==> src/rtl/dna_reader.sv <==
// Reads one network's gene words from external RAM and streams them out over a valid/ready port.
// Optional macro GENE_RANGE_CHECK_EN enables the per-gene source-id range flag on geneError.
module dna_reader #(
    parameter int INPUT_COUNT             = 1,
    parameter int OUTPUT_COUNT            = 1,
    parameter int NEURON_COUNT            = 2,
    parameter int CONNECTIONS             = 2,
    parameter int NETWORKS_PER_POPULATION = 16,
    localparam int GPN   = OUTPUT_COUNT + NEURON_COUNT * CONNECTIONS,
    localparam int NET_W = $clog2(NETWORKS_PER_POPULATION),
    localparam int IDX_W = $clog2(GPN)
) (
    input  logic             clk,
    input  logic             rst_n,
    input  logic             start,
    input  logic [NET_W-1:0] networkIndex,
    output logic             busy,
    output logic             done,
    output logic [15:0]      geneData,
    output logic [IDX_W-1:0] geneIndex,
    output logic             geneValid,
    input  logic             geneReady,
    output logic             geneError,
    input  logic [15:0]      ramBusDataOut,
    output logic [23:1]      ramBusAddr,
    output logic             ramLatch,
    input  logic             ramReady,
    output logic             ramInstruction
);

    localparam logic             RAM_READ = 1'b0;
    localparam logic [IDX_W-1:0] K_LAST   = IDX_W'(GPN - 1);
    localparam logic [NET_W:0]   NET_LIM  = (NET_W + 1)'(NETWORKS_PER_POPULATION);

    // Elaboration-time sanity check on the configuration.
    generate
        if (INPUT_COUNT < 1 || NETWORKS_PER_POPULATION < 2 || GPN < 2) begin : g_bad_cfg
            $error("dna_reader: unsupported parameter set");
        end
    endgenerate

    typedef enum logic [2:0] {
        S_IDLE,
        S_ISSUE,
        S_WAIT_ACK,
        S_WAIT_DATA,
        S_PRESENT,
        S_DONE
    } state_t;

    state_t           r_state;
    logic             r_busy;
    logic             r_done;
    logic             r_latch;
    logic [23:1]      r_addr;
    logic [23:1]      r_base;
    logic [IDX_W-1:0] r_k;
    logic             r_valid;
    logic [15:0]      r_data;
    logic [IDX_W-1:0] r_index;
    logic             r_err;

    state_t           w_state_next;
    logic             w_busy_next;
    logic             w_done_next;
    logic             w_latch_next;
    logic [23:1]      w_addr_next;
    logic [23:1]      w_base_next;
    logic [IDX_W-1:0] w_k_next;
    logic             w_valid_next;
    logic [15:0]      w_data_next;
    logic [IDX_W-1:0] w_index_next;
    logic             w_err_next;

    logic             w_idx_bad;
    logic [23:1]      w_base_calc;
    logic             w_gene_bad;

    assign w_idx_bad   = ({1'b0, networkIndex} >= NET_LIM);
    // Word 0 is never written by the initializer, so network data starts at word 1.
    assign w_base_calc = 23'd1 + 23'(networkIndex) * 23'(GPN);

`ifdef GENE_RANGE_CHECK_EN
    localparam logic [15:0] SRC_LIMIT = 16'(OUTPUT_COUNT + NEURON_COUNT + 1);
    assign w_gene_bad = (ramBusDataOut >= SRC_LIMIT);
`else
    assign w_gene_bad = 1'b0;
`endif

    always_comb begin
        w_state_next = r_state;
        w_busy_next  = r_busy;
        w_done_next  = 1'b0;
        w_latch_next = 1'b0;
        w_addr_next  = r_addr;
        w_base_next  = r_base;
        w_k_next     = r_k;
        w_valid_next = r_valid;
        w_data_next  = r_data;
        w_index_next = r_index;
        w_err_next   = r_err;
        case (r_state)
            S_IDLE: begin
                if (start) begin
                    w_busy_next = 1'b1;
                    if (w_idx_bad) begin
                        w_done_next  = 1'b1;
                        w_state_next = S_DONE;
                    end else begin
                        w_base_next  = w_base_calc;
                        w_k_next     = '0;
                        w_state_next = S_ISSUE;
                    end
                end
            end
            S_ISSUE: begin
                if (ramReady) begin
                    w_addr_next  = r_base + 23'(r_k);
                    w_latch_next = 1'b1;
                    w_state_next = S_WAIT_ACK;
                end
            end
            S_WAIT_ACK: begin
                if (!ramReady) begin
                    w_state_next = S_WAIT_DATA;
                end
            end
            S_WAIT_DATA: begin
                if (ramReady) begin
                    w_data_next  = ramBusDataOut;
                    w_index_next = r_k;
                    w_err_next   = w_gene_bad;
                    w_valid_next = 1'b1;
                    w_state_next = S_PRESENT;
                end
            end
            S_PRESENT: begin
                if (geneReady) begin
                    w_valid_next = 1'b0;
                    if (r_k == K_LAST) begin
                        w_done_next  = 1'b1;
                        w_state_next = S_DONE;
                    end else begin
                        w_k_next     = r_k + 1'b1;
                        w_state_next = S_ISSUE;
                    end
                end
            end
            S_DONE: begin
                // done is high during this state while busy is still set, so a start here is ignored.
                w_busy_next  = 1'b0;
                w_state_next = S_IDLE;
            end
            default: begin
                w_state_next = S_IDLE;
            end
        endcase
    end

    always_ff @(posedge clk or negedge rst_n) begin
        if (!rst_n) begin
            r_state <= S_IDLE;
            r_busy  <= 1'b0;
            r_done  <= 1'b0;
            r_latch <= 1'b0;
            r_addr  <= '0;
            r_base  <= '0;
            r_k     <= '0;
            r_valid <= 1'b0;
            r_data  <= '0;
            r_index <= '0;
            r_err   <= 1'b0;
        end else begin
            r_state <= w_state_next;
            r_busy  <= w_busy_next;
            r_done  <= w_done_next;
            r_latch <= w_latch_next;
            r_addr  <= w_addr_next;
            r_base  <= w_base_next;
            r_k     <= w_k_next;
            r_valid <= w_valid_next;
            r_data  <= w_data_next;
            r_index <= w_index_next;
            r_err   <= w_err_next;
        end
    end

    assign busy           = r_busy;
    assign done           = r_done;
    assign geneData       = r_data;
    assign geneIndex      = r_index;
    assign geneValid      = r_valid;
    assign geneError      = r_err;
    assign ramBusAddr     = r_addr;
    assign ramLatch       = r_latch;
    assign ramInstruction = RAM_READ;

endmodule
==> config.mk <==
export PLATFORM = ihp-sg13g2
export DESIGN_NAME = dna_reader
export DESIGN_NICKNAME = d
export VERILOG_FILES = /design/src/rtl/dna_reader.sv
export SDC_FILE = /design/constraint.sdc
export NUM_CORES = 1
export LEC_CHECK = 0
export ABC_AREA = 1
export BUFFER_PORTS_ARGS = -buffer_cell sg13g2_buf_2
export CELL_PAD_IN_SITES_DETAIL_PLACEMENT = 1
export CELL_PAD_IN_SITES_GLOBAL_PLACEMENT = 1
export CORE_MARGIN = 20
export CORE_UTILIZATION = 43
export DETAILED_ROUTE_END_ITERATION = 16
export GPL_TIMING_DRIVEN = 1
export PLACE_DENSITY = 0.86
export SLEW_MARGIN = 20
export SYNTH_ARGS = -nofsm -noshare
export SYNTH_HDL_FRONTEND = slang
export SYNTH_SLANG_ARGS = --single-unit
export TNS_END_PERCENT = 100
==> constraint.sdc <==
create_clock -name clk -period 1.4 [get_ports clk]
set_input_delay 0.35 -clock clk [delete_from_list [all_inputs] [get_ports clk]]
set_output_delay 0.35 -clock clk [all_outputs]
set_load 0.005 [all_outputs]
==> key figures, run 1 <==
Run status
  – Run status: finished clean

Floorplan
  – Die Footprint: 17760 um^2
  – Well Taps: 0
  – Die X: 133.3 um
  – Cell Rows: 23
  – IO Count: 73
  – CORE AREA: 8054 um^2
  – Initial Util: 0.4643
  – Die Span Y: 133.3 um

Timing
  – Final Hold Fails: 0
  – Final Cycle Share: 0.8141
  – Worst Tran Pin Value: 0.2269 ns
  – Clock Skews: 0.004321 ns
  – Final setup fails: 0
  – Unrepaired setup endpoints after global routing: false
  – Worst rel slew slack: 0.9095
  – Fin. max-slew vios: 0
  – Fmax: 877.4 MHz
  – TNS Setup: 0 ns
  – Max-fanout violation count: 0
  – Period minus WS final: 1.140 ns

Clocking
  – Setup Fix Bufs, Post-CTS: 0
  – Root buffer cell: buf_4
  – CTS Buffer Depth: 2
  – Cts hold-fix bufs: 0
  – TritonCTS buffer count: 9
  – CTS tree: built
  – CTS clk-pin slew, worst paths: 0.05 ns
  – Clock Latency Late Sink: 0.23 ns
  – Post-cts resize count: 0
  – H-tree depth reported by CTS: 3
  – CTS sink cnt: 44

Critical path
  – CP startpoint kind: flip-flop
  – Worst-path cell chain: inv_1 > nor3_1 > nand2_2 > buf_1 > mux2_1
  – Endpoint class of the critical path: flip-flop
  – CP max stage cell: dfrbpq_1
  – Reg2reg setup slack: 0.26 ns
  – Reg2Reg Depth: 5
  – Max incr delay on CP: 0.25 ns
  – R2r startpoint: r_state[0]
  – Critical path arrival: 1.25 ns
  – FF-to-FF End: geneData[2]
  – Crit-path max FO: 6
  – CP required: 1.51 ns
  – Type of the worst setup path: flip-flop to flip-flop

Cells and area
  – Area grow syn2layout: 18.97%
  – Fillers: 551
  – # nets final: 310
  – Share of layout cells above drive strength 1: 0.2753
  – N_diodes: 0
  – Non-filler instance count after layout: 287

Min path
  – Min-delay worst type: primary input to flip-flop
  – Hold Path End: geneValid
  – Hold Crit Depth: 2
  – HP Start: geneReady

Synthesis
  – Top-count cell post-synth: dfrbpq_1
  – Synth area leader: dfrbpq_1
  – Synth warn: 1
  – Top cell type's share of synthesized area: 0.5764
  – Mapped Area: 3739 um^2
  – Top post-synthesis cells by count: dfrbpq_1, nand2_1, o21ai_1, inv_1
  – Post-synth top flop: dfrbpq_1
  – Gate Count Post-Synth: 210
  – Synth Area per Inst: 17.81 um^2
  – Top post-synthesis cells by area: dfrbpq_1, mux2_1, o21ai_1
  – #FFs+latches synth: 44
  – Sequential area share after synthesis: 0.5764
  – Synth cell types: 25

Power and ir drop
  – Leakage: 219.1 nW
  – Design internal power: 0.003277 W
  – Clk network pwr share: 0.120
  – Pwr per Cell Area: 967.5 nW/um^2
  – Peak supply drop: 5861 uV
  – Switching pwr: 0.001027 W
  – Combinational fraction of design power: 0.264
  – Reg power frac: 0.616
  – Sw Share: 0.2385

Routing
  – Wirelength, routed: 7317 um
  – WL per Instance: 25.49 um
  – Drt first pass iters: 4
  – # DRC: 0
  – Vias: 1548
  – Drt initial violations: 71
  – Vias/cell: 5.394
  – Antenna violation net count after detailed routing: 0

Place
  – Inst Count DP: 274
  – HPWL Detailed: 5889 um
  – Port Buf Inserts: 55
  – Final Wtd Congestion: 0.5182

Global routing
  – Initial antenna violation count: 0
  – First-pass GRT wire length: 11260 um
  – Gr usage total: 0.05949
  – Total gr overflow: 0
  – Largest net degree at the start of global routing: 9
  – Vias in the first global route: 1726

Flow run
  – Max-cap check violation count: 0
[power groups by stage]
stage	clock [W]	sequential, W	combinational, W
after global routing	0.000590	0.00270	0.00127
after global placement	0	0.00267	0.00111
after CTS	0.000537	0.00266	0.00116
after detailed placement	0	0.00268	0.00115
after floorplan	0	0.00264	0.000667
final	0.000516	0.00265	0.00114
[logic make-up (layout without fill, tap and decap cells)]
kind of cell / Yosys count / after routing / synth area share
flip-flops: 44 / 44 / 0.5764
other: 1 / 17 / 0.001941
XOR/XNOR: 7 / 7 / 0.02717
AND/OR/NAND/NOR: 65 / 65 / 0.1480
multiplexers: 17 / 17 / 0.08249
AO/OA/AOI/OAI: 36 / 36 / 0.09118
buffers and inverters: 40 / 101 / 0.07278
[flip-flops by register name (all words and copies together), names as in the netlist]
signal	flops
ramLatch	1
ramBusAddr	8
geneValid	1
r_k	3
done	1
busy	1
geneData	16
r_base	7
r_state	3
geneIndex	3
[cells in the final DEF (no fill, tap or decap), drive strengths merged]
cell,instances
a21o,2
a21oi,10
a22oi,4
and2,1
buf,77
dfrbpq,44
inv,24
mux2,17
nand2,29
nand2b,2
nand3,10
nand4,2
nor2,17
nor2b,1
nor3,2
o21ai,20
or2,1
tielo,17
xnor2,5
xor2,2
[final cells by class]
class | count | area, um^2 | share of cell area
clock buffer | 9 | 130.6 | 0.02936
tie | 17 | 123.4 | 0.02773
sequential | 44 | 2156 | 0.4845
inverter | 20 | 110.7 | 0.02488
multi-input combinational | 125 | 1305 | 0.2932
timing repair buffer | 68 | 602.4 | 0.1354
clock inverter | 4 | 21.77 | 0.004894
[worst max-delay path by stage]
stage,end,cells after the start,from,slack [ns]
final,geneData[2],5,r_state[0],0.26
after global routing,geneData[0],5,r_state[0],0.16
after CTS,geneData[2],5,r_state[0],0.26
after detailed placement,geneData[2],5,r_state[0],0.30
after global placement,r_k[1],7,geneReady,0.34
after floorplan,ramBusAddr[7],9,r_k[0],0.45
[per-stage QoR]
step                cell area [um^2]  hold slack, ns    util  setup slack [ns]  power (W)
floorplan                       3856          0.2725       -            0.4453   0.003312
global route                    4449          0.2405  0.5524            0.1621   0.004565
CTS                             4449          0.2583  0.5524            0.2619   0.004359
global placement                4297          0.2755  0.5335            0.3382   0.003779
finish                          4449          0.2691  0.5524            0.2602   0.004305
detailed placement              4297          0.2820  0.5335            0.2970   0.003829
[per-layer routing]
layer	vias to the layer above	routed length, um	GRT usage
Metal1	847	-	-
Metal5	-	0	0
Metal4	0	62	0
Metal2	692	4123	0.1557
Metal3	9	3131	0.09051
[critical path: cells and delay by family, from the launching register on]
family | cells | cell delay [ns]
AND/OR/NAND/NOR | 2 | 0.33
flip-flops | 1 | 0.25
multiplexers | 1 | 0.17
buffers and inverters | 2 | 0.28
Power figures use the tool's default switching activity.
==> run 2, diff against run 1 <==
CORE_UTILIZATION = 40   (was 43)
PLACE_DENSITY = 0.81   (was 0.86)
clock period = 1.1 ns   (was 1.4 ns; I/O delays follow)
==> key figures, run 2 (same netlist as run 1, synthesis figures left out) <==
Critical path
  – Max incr delay on CP: 0.21 ns
  – Reg2reg setup slack: 0.03 ns
  – R2r startpoint: r_state[0]
  – FF-to-FF End: r_k[1]
  – CP startpoint kind: flip-flop
  – CP startpoint: r_state[0]
  – Crit-path max FO: 6
  – Endpoint class of the critical path: flip-flop
  – Most frequent CP cell: nor2_2
  – Critical path arrival: 1.17 ns
  – CP required: 1.20 ns
  – CP endpoint: r_k[1]
  – Reg2Reg Depth: 8
  – Worst-path cell chain: nor2_2 > inv_2 > nor2_2 > nand3_1 > inv_1 > nor2_2 > buf_1 > o21ai_1
  – CP max stage cell: dfrbpq_2
  – Type of the worst setup path: flip-flop to flip-flop

Timing
  – Unrepaired setup endpoints after global routing: true
  – Max-fanout violation count: 0
  – Fin. max-slew vios: 0
  – Final Cycle Share: 0.9685
  – TNS Setup: 0 ns
  – Fmax: 938.7 MHz
  – Worst rel slew slack: 0.9334
  – Final setup fails: 0
  – Final Hold Fails: 0
  – Period minus WS final: 1.065 ns
  – Worst Tran Pin Value: 0.1670 ns
  – Clock Skews: 0.003970 ns

Cells and area
  – Register area: 2163 um^2
  – Commonest cells after routing, fill and taps aside: buf_2, dfrbpq_1, nand2_1
  – Fillers: 590
  – Max FFs per register: 16
  – Share of layout cells above drive strength 1: 0.3090
  – N_diodes: 0
  – Multi-input gate area: 1308 um^2
  – Non-filler instance count after layout: 301
  – # nets final: 324
  – Commonest non-fill, non-tap cell in the layout: buf_2
  – Area grow syn2layout: 22.80%

Global routing
  – First-pass GRT wire length: 10860 um
  – Largest net degree at the start of global routing: 9
  – Initial antenna violation count: 0
  – Vias in the first global route: 1683
  – Gr usage total: 0.05473
  – Total gr overflow: 0

Floorplan
  – Well Taps: 0
  – Initial Util: 0.4272
  – Die Footprint: 18680 um^2
  – Die X: 136.7 um
  – Cell Rows: 24
  – IO Count: 73
  – Die Span Y: 136.7 um
  – CORE AREA: 8753 um^2

Place
  – HPWL Detailed: 5801 um
  – Port Buf Inserts: 55
  – Final Wtd Congestion: 0.5034
  – Inst Count DP: 278

Clocking
  – TritonCTS buffer count: 9
  – H-tree depth reported by CTS: 3
  – Cts hold-fix bufs: 0
  – CTS sink cnt: 44
  – Root buffer cell: buf_4
  – Clock Latency Late Sink: 0.23 ns
  – CTS Buffer Depth: 2
  – CTS tree: built
  – CTS clk-pin slew, worst paths: 0.05 ns

Routing
  – Metal3 Wirelength: 2978 um
  – Vias/cell: 5.209
  – Metal2 wire length: 4337 um
  – WL per Instance: 24.41 um
  – Routed Metal4 length: 31 um
  – # DRC: 0
  – Vias: 1568
  – Drt initial violations: 66
  – Antenna violation net count after detailed routing: 0
  – Drt first pass iters: 4
  – Wirelength, routed: 7346 um

Power and ir drop
  – Pwr per Cell Area: 1218 nW/um^2
  – Leakage: 256.2 nW
  – Peak supply drop: 8580 uV

Flow run
  – Max-cap check violation count: 0

Min path
  – Min-delay worst type: primary input to flip-flop

Run status
  – Run status: finished clean
[run 2: cell count changes in the layout (fill, tap and decap cells not counted), moves of 2 or more]
cell,change
dfrbpq_1,-4
dfrbpq_2,+4
buf_1,+7
buf_2,+6
inv_1,-2
inv_2,+2
[run 2: critical path, delay by kind of cell, from the launching register on]
family | cells | cell delay, ns
and+or+nand+nor | 4 | 0.43
buffers and inverters | 3 | 0.22
DFF | 1 | 0.21
AOI/OAI and AO/OA | 1 | 0.07
[run 2: layout make-up]
type                       instances  area share
multi-input combinational        125      0.2849
inverter                          20     0.02489
sequential                        44      0.4710
tie                               17     0.02687
timing repair buffer              82      0.1592
clock buffer                       9     0.02845
clock inverter                     4    0.004741
[run 2: timing repair]
| item | CTS | global route |
|---|---|---|
| gates resized for setup | 0 | 7 |
| endpoints found under the setup margin | 0 | 29 |
| setup buffers | 0 | 10 |
[run 2: how the worst min path moves through the flow]
| stage | start | cells after the start | to | slack (ns) |
|---|---|---|---|---|
| after global routing | geneReady | 2 | geneValid | 0.19 |
| after global placement | ramBusAddr[8] | 2 | ramBusAddr[8] | 0.28 |
| final | geneReady | 2 | geneValid | 0.21 |
| after floorplan | ramBusAddr[8] | 2 | ramBusAddr[8] | 0.27 |
| after detailed placement | ramBusAddr[8] | 2 | ramBusAddr[8] | 0.28 |
| after CTS | geneReady | 2 | geneValid | 0.20 |
[run 2: through the flow]
step | total power, W | cell area [um^2] | setup WS [ns] | hold WS (ns) | util
2_1_floorplan | 0.004215 | 3856 | 0.1453 | 0.2725 | -
3_3_place_gp | 0.004836 | 4336 | 0.07487 | 0.2784 | 0.4954
3_5_place_dp | 0.004886 | 4336 | 0.05393 | 0.2812 | 0.4954
4_1_cts | 0.005555 | 4489 | 0.007675 | 0.2000 | 0.5129
5_1_grt | 0.005916 | 4592 | -0.07182 | 0.1915 | 0.5247
6_report | 0.005592 | 4592 | 0.03467 | 0.2097 | 0.5247
[run 2: report_power, final]
group / internal, W / total [W] / switching (W)
combinational: 0.000816 / 0.00156 / 0.000742
clock: 0.000311 / 0.000661 / 0.000350
sequential: 0.00312 / 0.00337 / 0.000253
[run 2: layer usage]
layer,track usage,part of all wire,vias up
Metal5,0,0,-
Metal4,0,0.0042,0
Metal3,0.08291,0.41,6
Metal2,0.1432,0.59,684
Metal1,-,-,878
==> run 3, diff against run 2 <==
PLACE_DENSITY = unset   (was 0.81)
PLACE_DENSITY_LB_ADDON = 0.1   (was unset)
==> key figures, run 3 (same netlist as run 1, synthesis figures left out) <==
Power and ir drop
  – Pwr per Cell Area: 1222 nW/um^2
  – Peak supply drop: 9322 uV
  – Leakage: 258.5 nW
  – PnR Total Power: 0.005599 W

Timing
  – Worst Tran Pin Value: 0.2270 ns
  – Fin. max-slew vios: 0
  – Max-fanout violation count: 0
  – Worst rel slew slack: 0.9095
  – Final setup fails: 0
  – Fmax: 1009 MHz
  – Hold Slack: 0.1960 ns
  – Final Cycle Share: 0.9013
  – Post-route setup slack: 0.1086 ns
  – Clock Skews: 0.005750 ns
  – Final Hold Fails: 0
  – Period minus WS final: 0.9914 ns

Critical path
  – Crit-path max FO: 5
  – Type of the worst setup path: flip-flop to flip-flop
  – Endpoint class of the critical path: flip-flop
  – CP startpoint kind: flip-flop
  – CP required: 1.20 ns
  – Critical path arrival: 1.09 ns

Global routing
  – Vias in the first global route: 1703
  – First-pass GRT wire length: 11000 um
  – Total gr overflow: 0
  – Largest net degree at the start of global routing: 9
  – Gr usage total: 0.05457
  – Initial antenna violation count: 0

Clocking
  – CTS clk-pin slew, worst paths: 0.05 ns
  – H-tree depth reported by CTS: 3
  – TritonCTS buffer count: 9
  – CTS tree: built
  – Clock Latency Late Sink: 0.23 ns
  – CTS Buffer Depth: 2
  – Cts hold-fix bufs: 0
  – CTS sink cnt: 44
  – Root buffer cell: buf_4

Cells and area
  – Fillers: 597
  – # nets final: 323
  – Max FFs per register: 16
  – Share of layout cells above drive strength 1: 0.3033
  – Finished Cell Area: 4581 um^2
  – Commonest cells after routing, fill and taps aside: buf_2, dfrbpq_1, inv_1, nand2_1, buf_1
  – N_diodes: 0
  – Non-filler instance count after layout: 300
  – Area grow syn2layout: 22.51%
  – Commonest non-fill, non-tap cell in the layout: buf_2

Min path
  – Min-delay worst type: primary input to flip-flop

Run status
  – Run status: finished clean

Routing
  – # DRC: 0
  – Drt initial violations: 54
  – Vias: 1611
  – WL per Instance: 24.60 um
  – Wirelength, routed: 7381 um
  – Drt first pass iters: 4
  – Antenna violation net count after detailed routing: 0
  – Vias/cell: 5.370

Floorplan
  – Die X: 136.7 um
  – Well Taps: 0
  – CORE AREA: 8753 um^2
  – Die Span Y: 136.7 um
  – Initial Util: 0.4272
  – Die Footprint: 18680 um^2
  – Cell Rows: 24
  – IO Count: 73

Place
  – Port Buf Inserts: 55
  – HPWL Detailed: 5925 um
  – Final Wtd Congestion: 0.5425
  – Inst Count DP: 278
  – Place WS: 0.05237 ns
  – Post-DP Area: 4340 um^2

Flow run
  – Max-cap check violation count: 0
## run 3: cell types whose count changed in the layout (fill, tap and decap cells not counted)
cell      previous run  this run
buf_1               18        21
buf_2               62        59
buf_4               10         9
dfrbpq_1            40        38
dfrbpq_2             4         6
inv_1               21        22
inv_2                3         2
nor3_1               2         1
nor3_2               0         1
## run 3: final timing paths
| check | from | endpoint | slack, ns | depth (start not counted) |
|---|---|---|---|---|
| max reg2reg | r_state[0] | r_k[0] | 0.11 | 8 |
| min | geneReady | geneValid | 0.20 | 2 |
| max | r_state[0] | r_k[0] | 0.11 | 8 |
| max in group asynchronous | rst_n | geneIndex[2] | 0.51 | 2 |
| min reg2reg | ramBusAddr[5] | ramBusAddr[5] | 0.29 | 2 |
| min in group asynchronous | rst_n | r_k[2] | 0.29 | 1 |
## run 3: repair_timing
action,in CTS,in global routing
resized for setup,0,9
endpoints found under the setup margin,0,32
setup buffers,0,9
## run 3: power breakdown
group / internal [W] / switching, W / total [W]
Sequential: 0.00312 / 0.000252 / 0.00338
Clock: 0.000311 / 0.000343 / 0.000655
Combinational: 0.000807 / 0.000761 / 0.00157
Total: 0.00424 / 0.00136 / 0.00560
## run 3: layout make-up
| type | instances | area (um^2) | share of cell area |
|---|---|---|---|
| clock buffer | 9 | 130.6 | 0.02851 |
| clock inverter | 4 | 21.77 | 0.004752 |
| timing repair buffer | 81 | 711.2 | 0.1552 |
| sequential | 44 | 2166 | 0.4729 |
| tie | 17 | 123.4 | 0.02693 |
| inverter | 20 | 112.5 | 0.02455 |
| multi-input combinational | 125 | 1315 | 0.2871 |
## run 3: per-stage QoR
| stage | utilization | setup TNS [ns] |
|---|---|---|
| 2_1_floorplan | - | 0 |
| 3_3_place_gp | 0.4959 | 0 |
| 3_5_place_dp | 0.4959 | 0 |
| 4_1_cts | 0.5133 | 0 |
| 5_1_grt | 0.5234 | -0.002728 |
| 6_report | 0.5234 | 0 |
## run 3: critical path: stages (launching register included)
cell and delay [ns]:
dfrbpq_2 0.22, nor2_2 0.06, inv_1 0.06, nor2_2 0.05
a22oi_1 0.12, nand2_2 0.08, nor2_2 0.10, nand3_1 0.11
o21ai_1 0.06
## run 3: metal layers
metal	track usage	vias up	wire length, um	share of wire
Metal3	0.09481	8	3658	0.50
Metal2	0.1268	730	3677	0.50
Metal4	0	0	46	0.0062
Metal5	0	-	0	0
Metal1	-	873	-	-
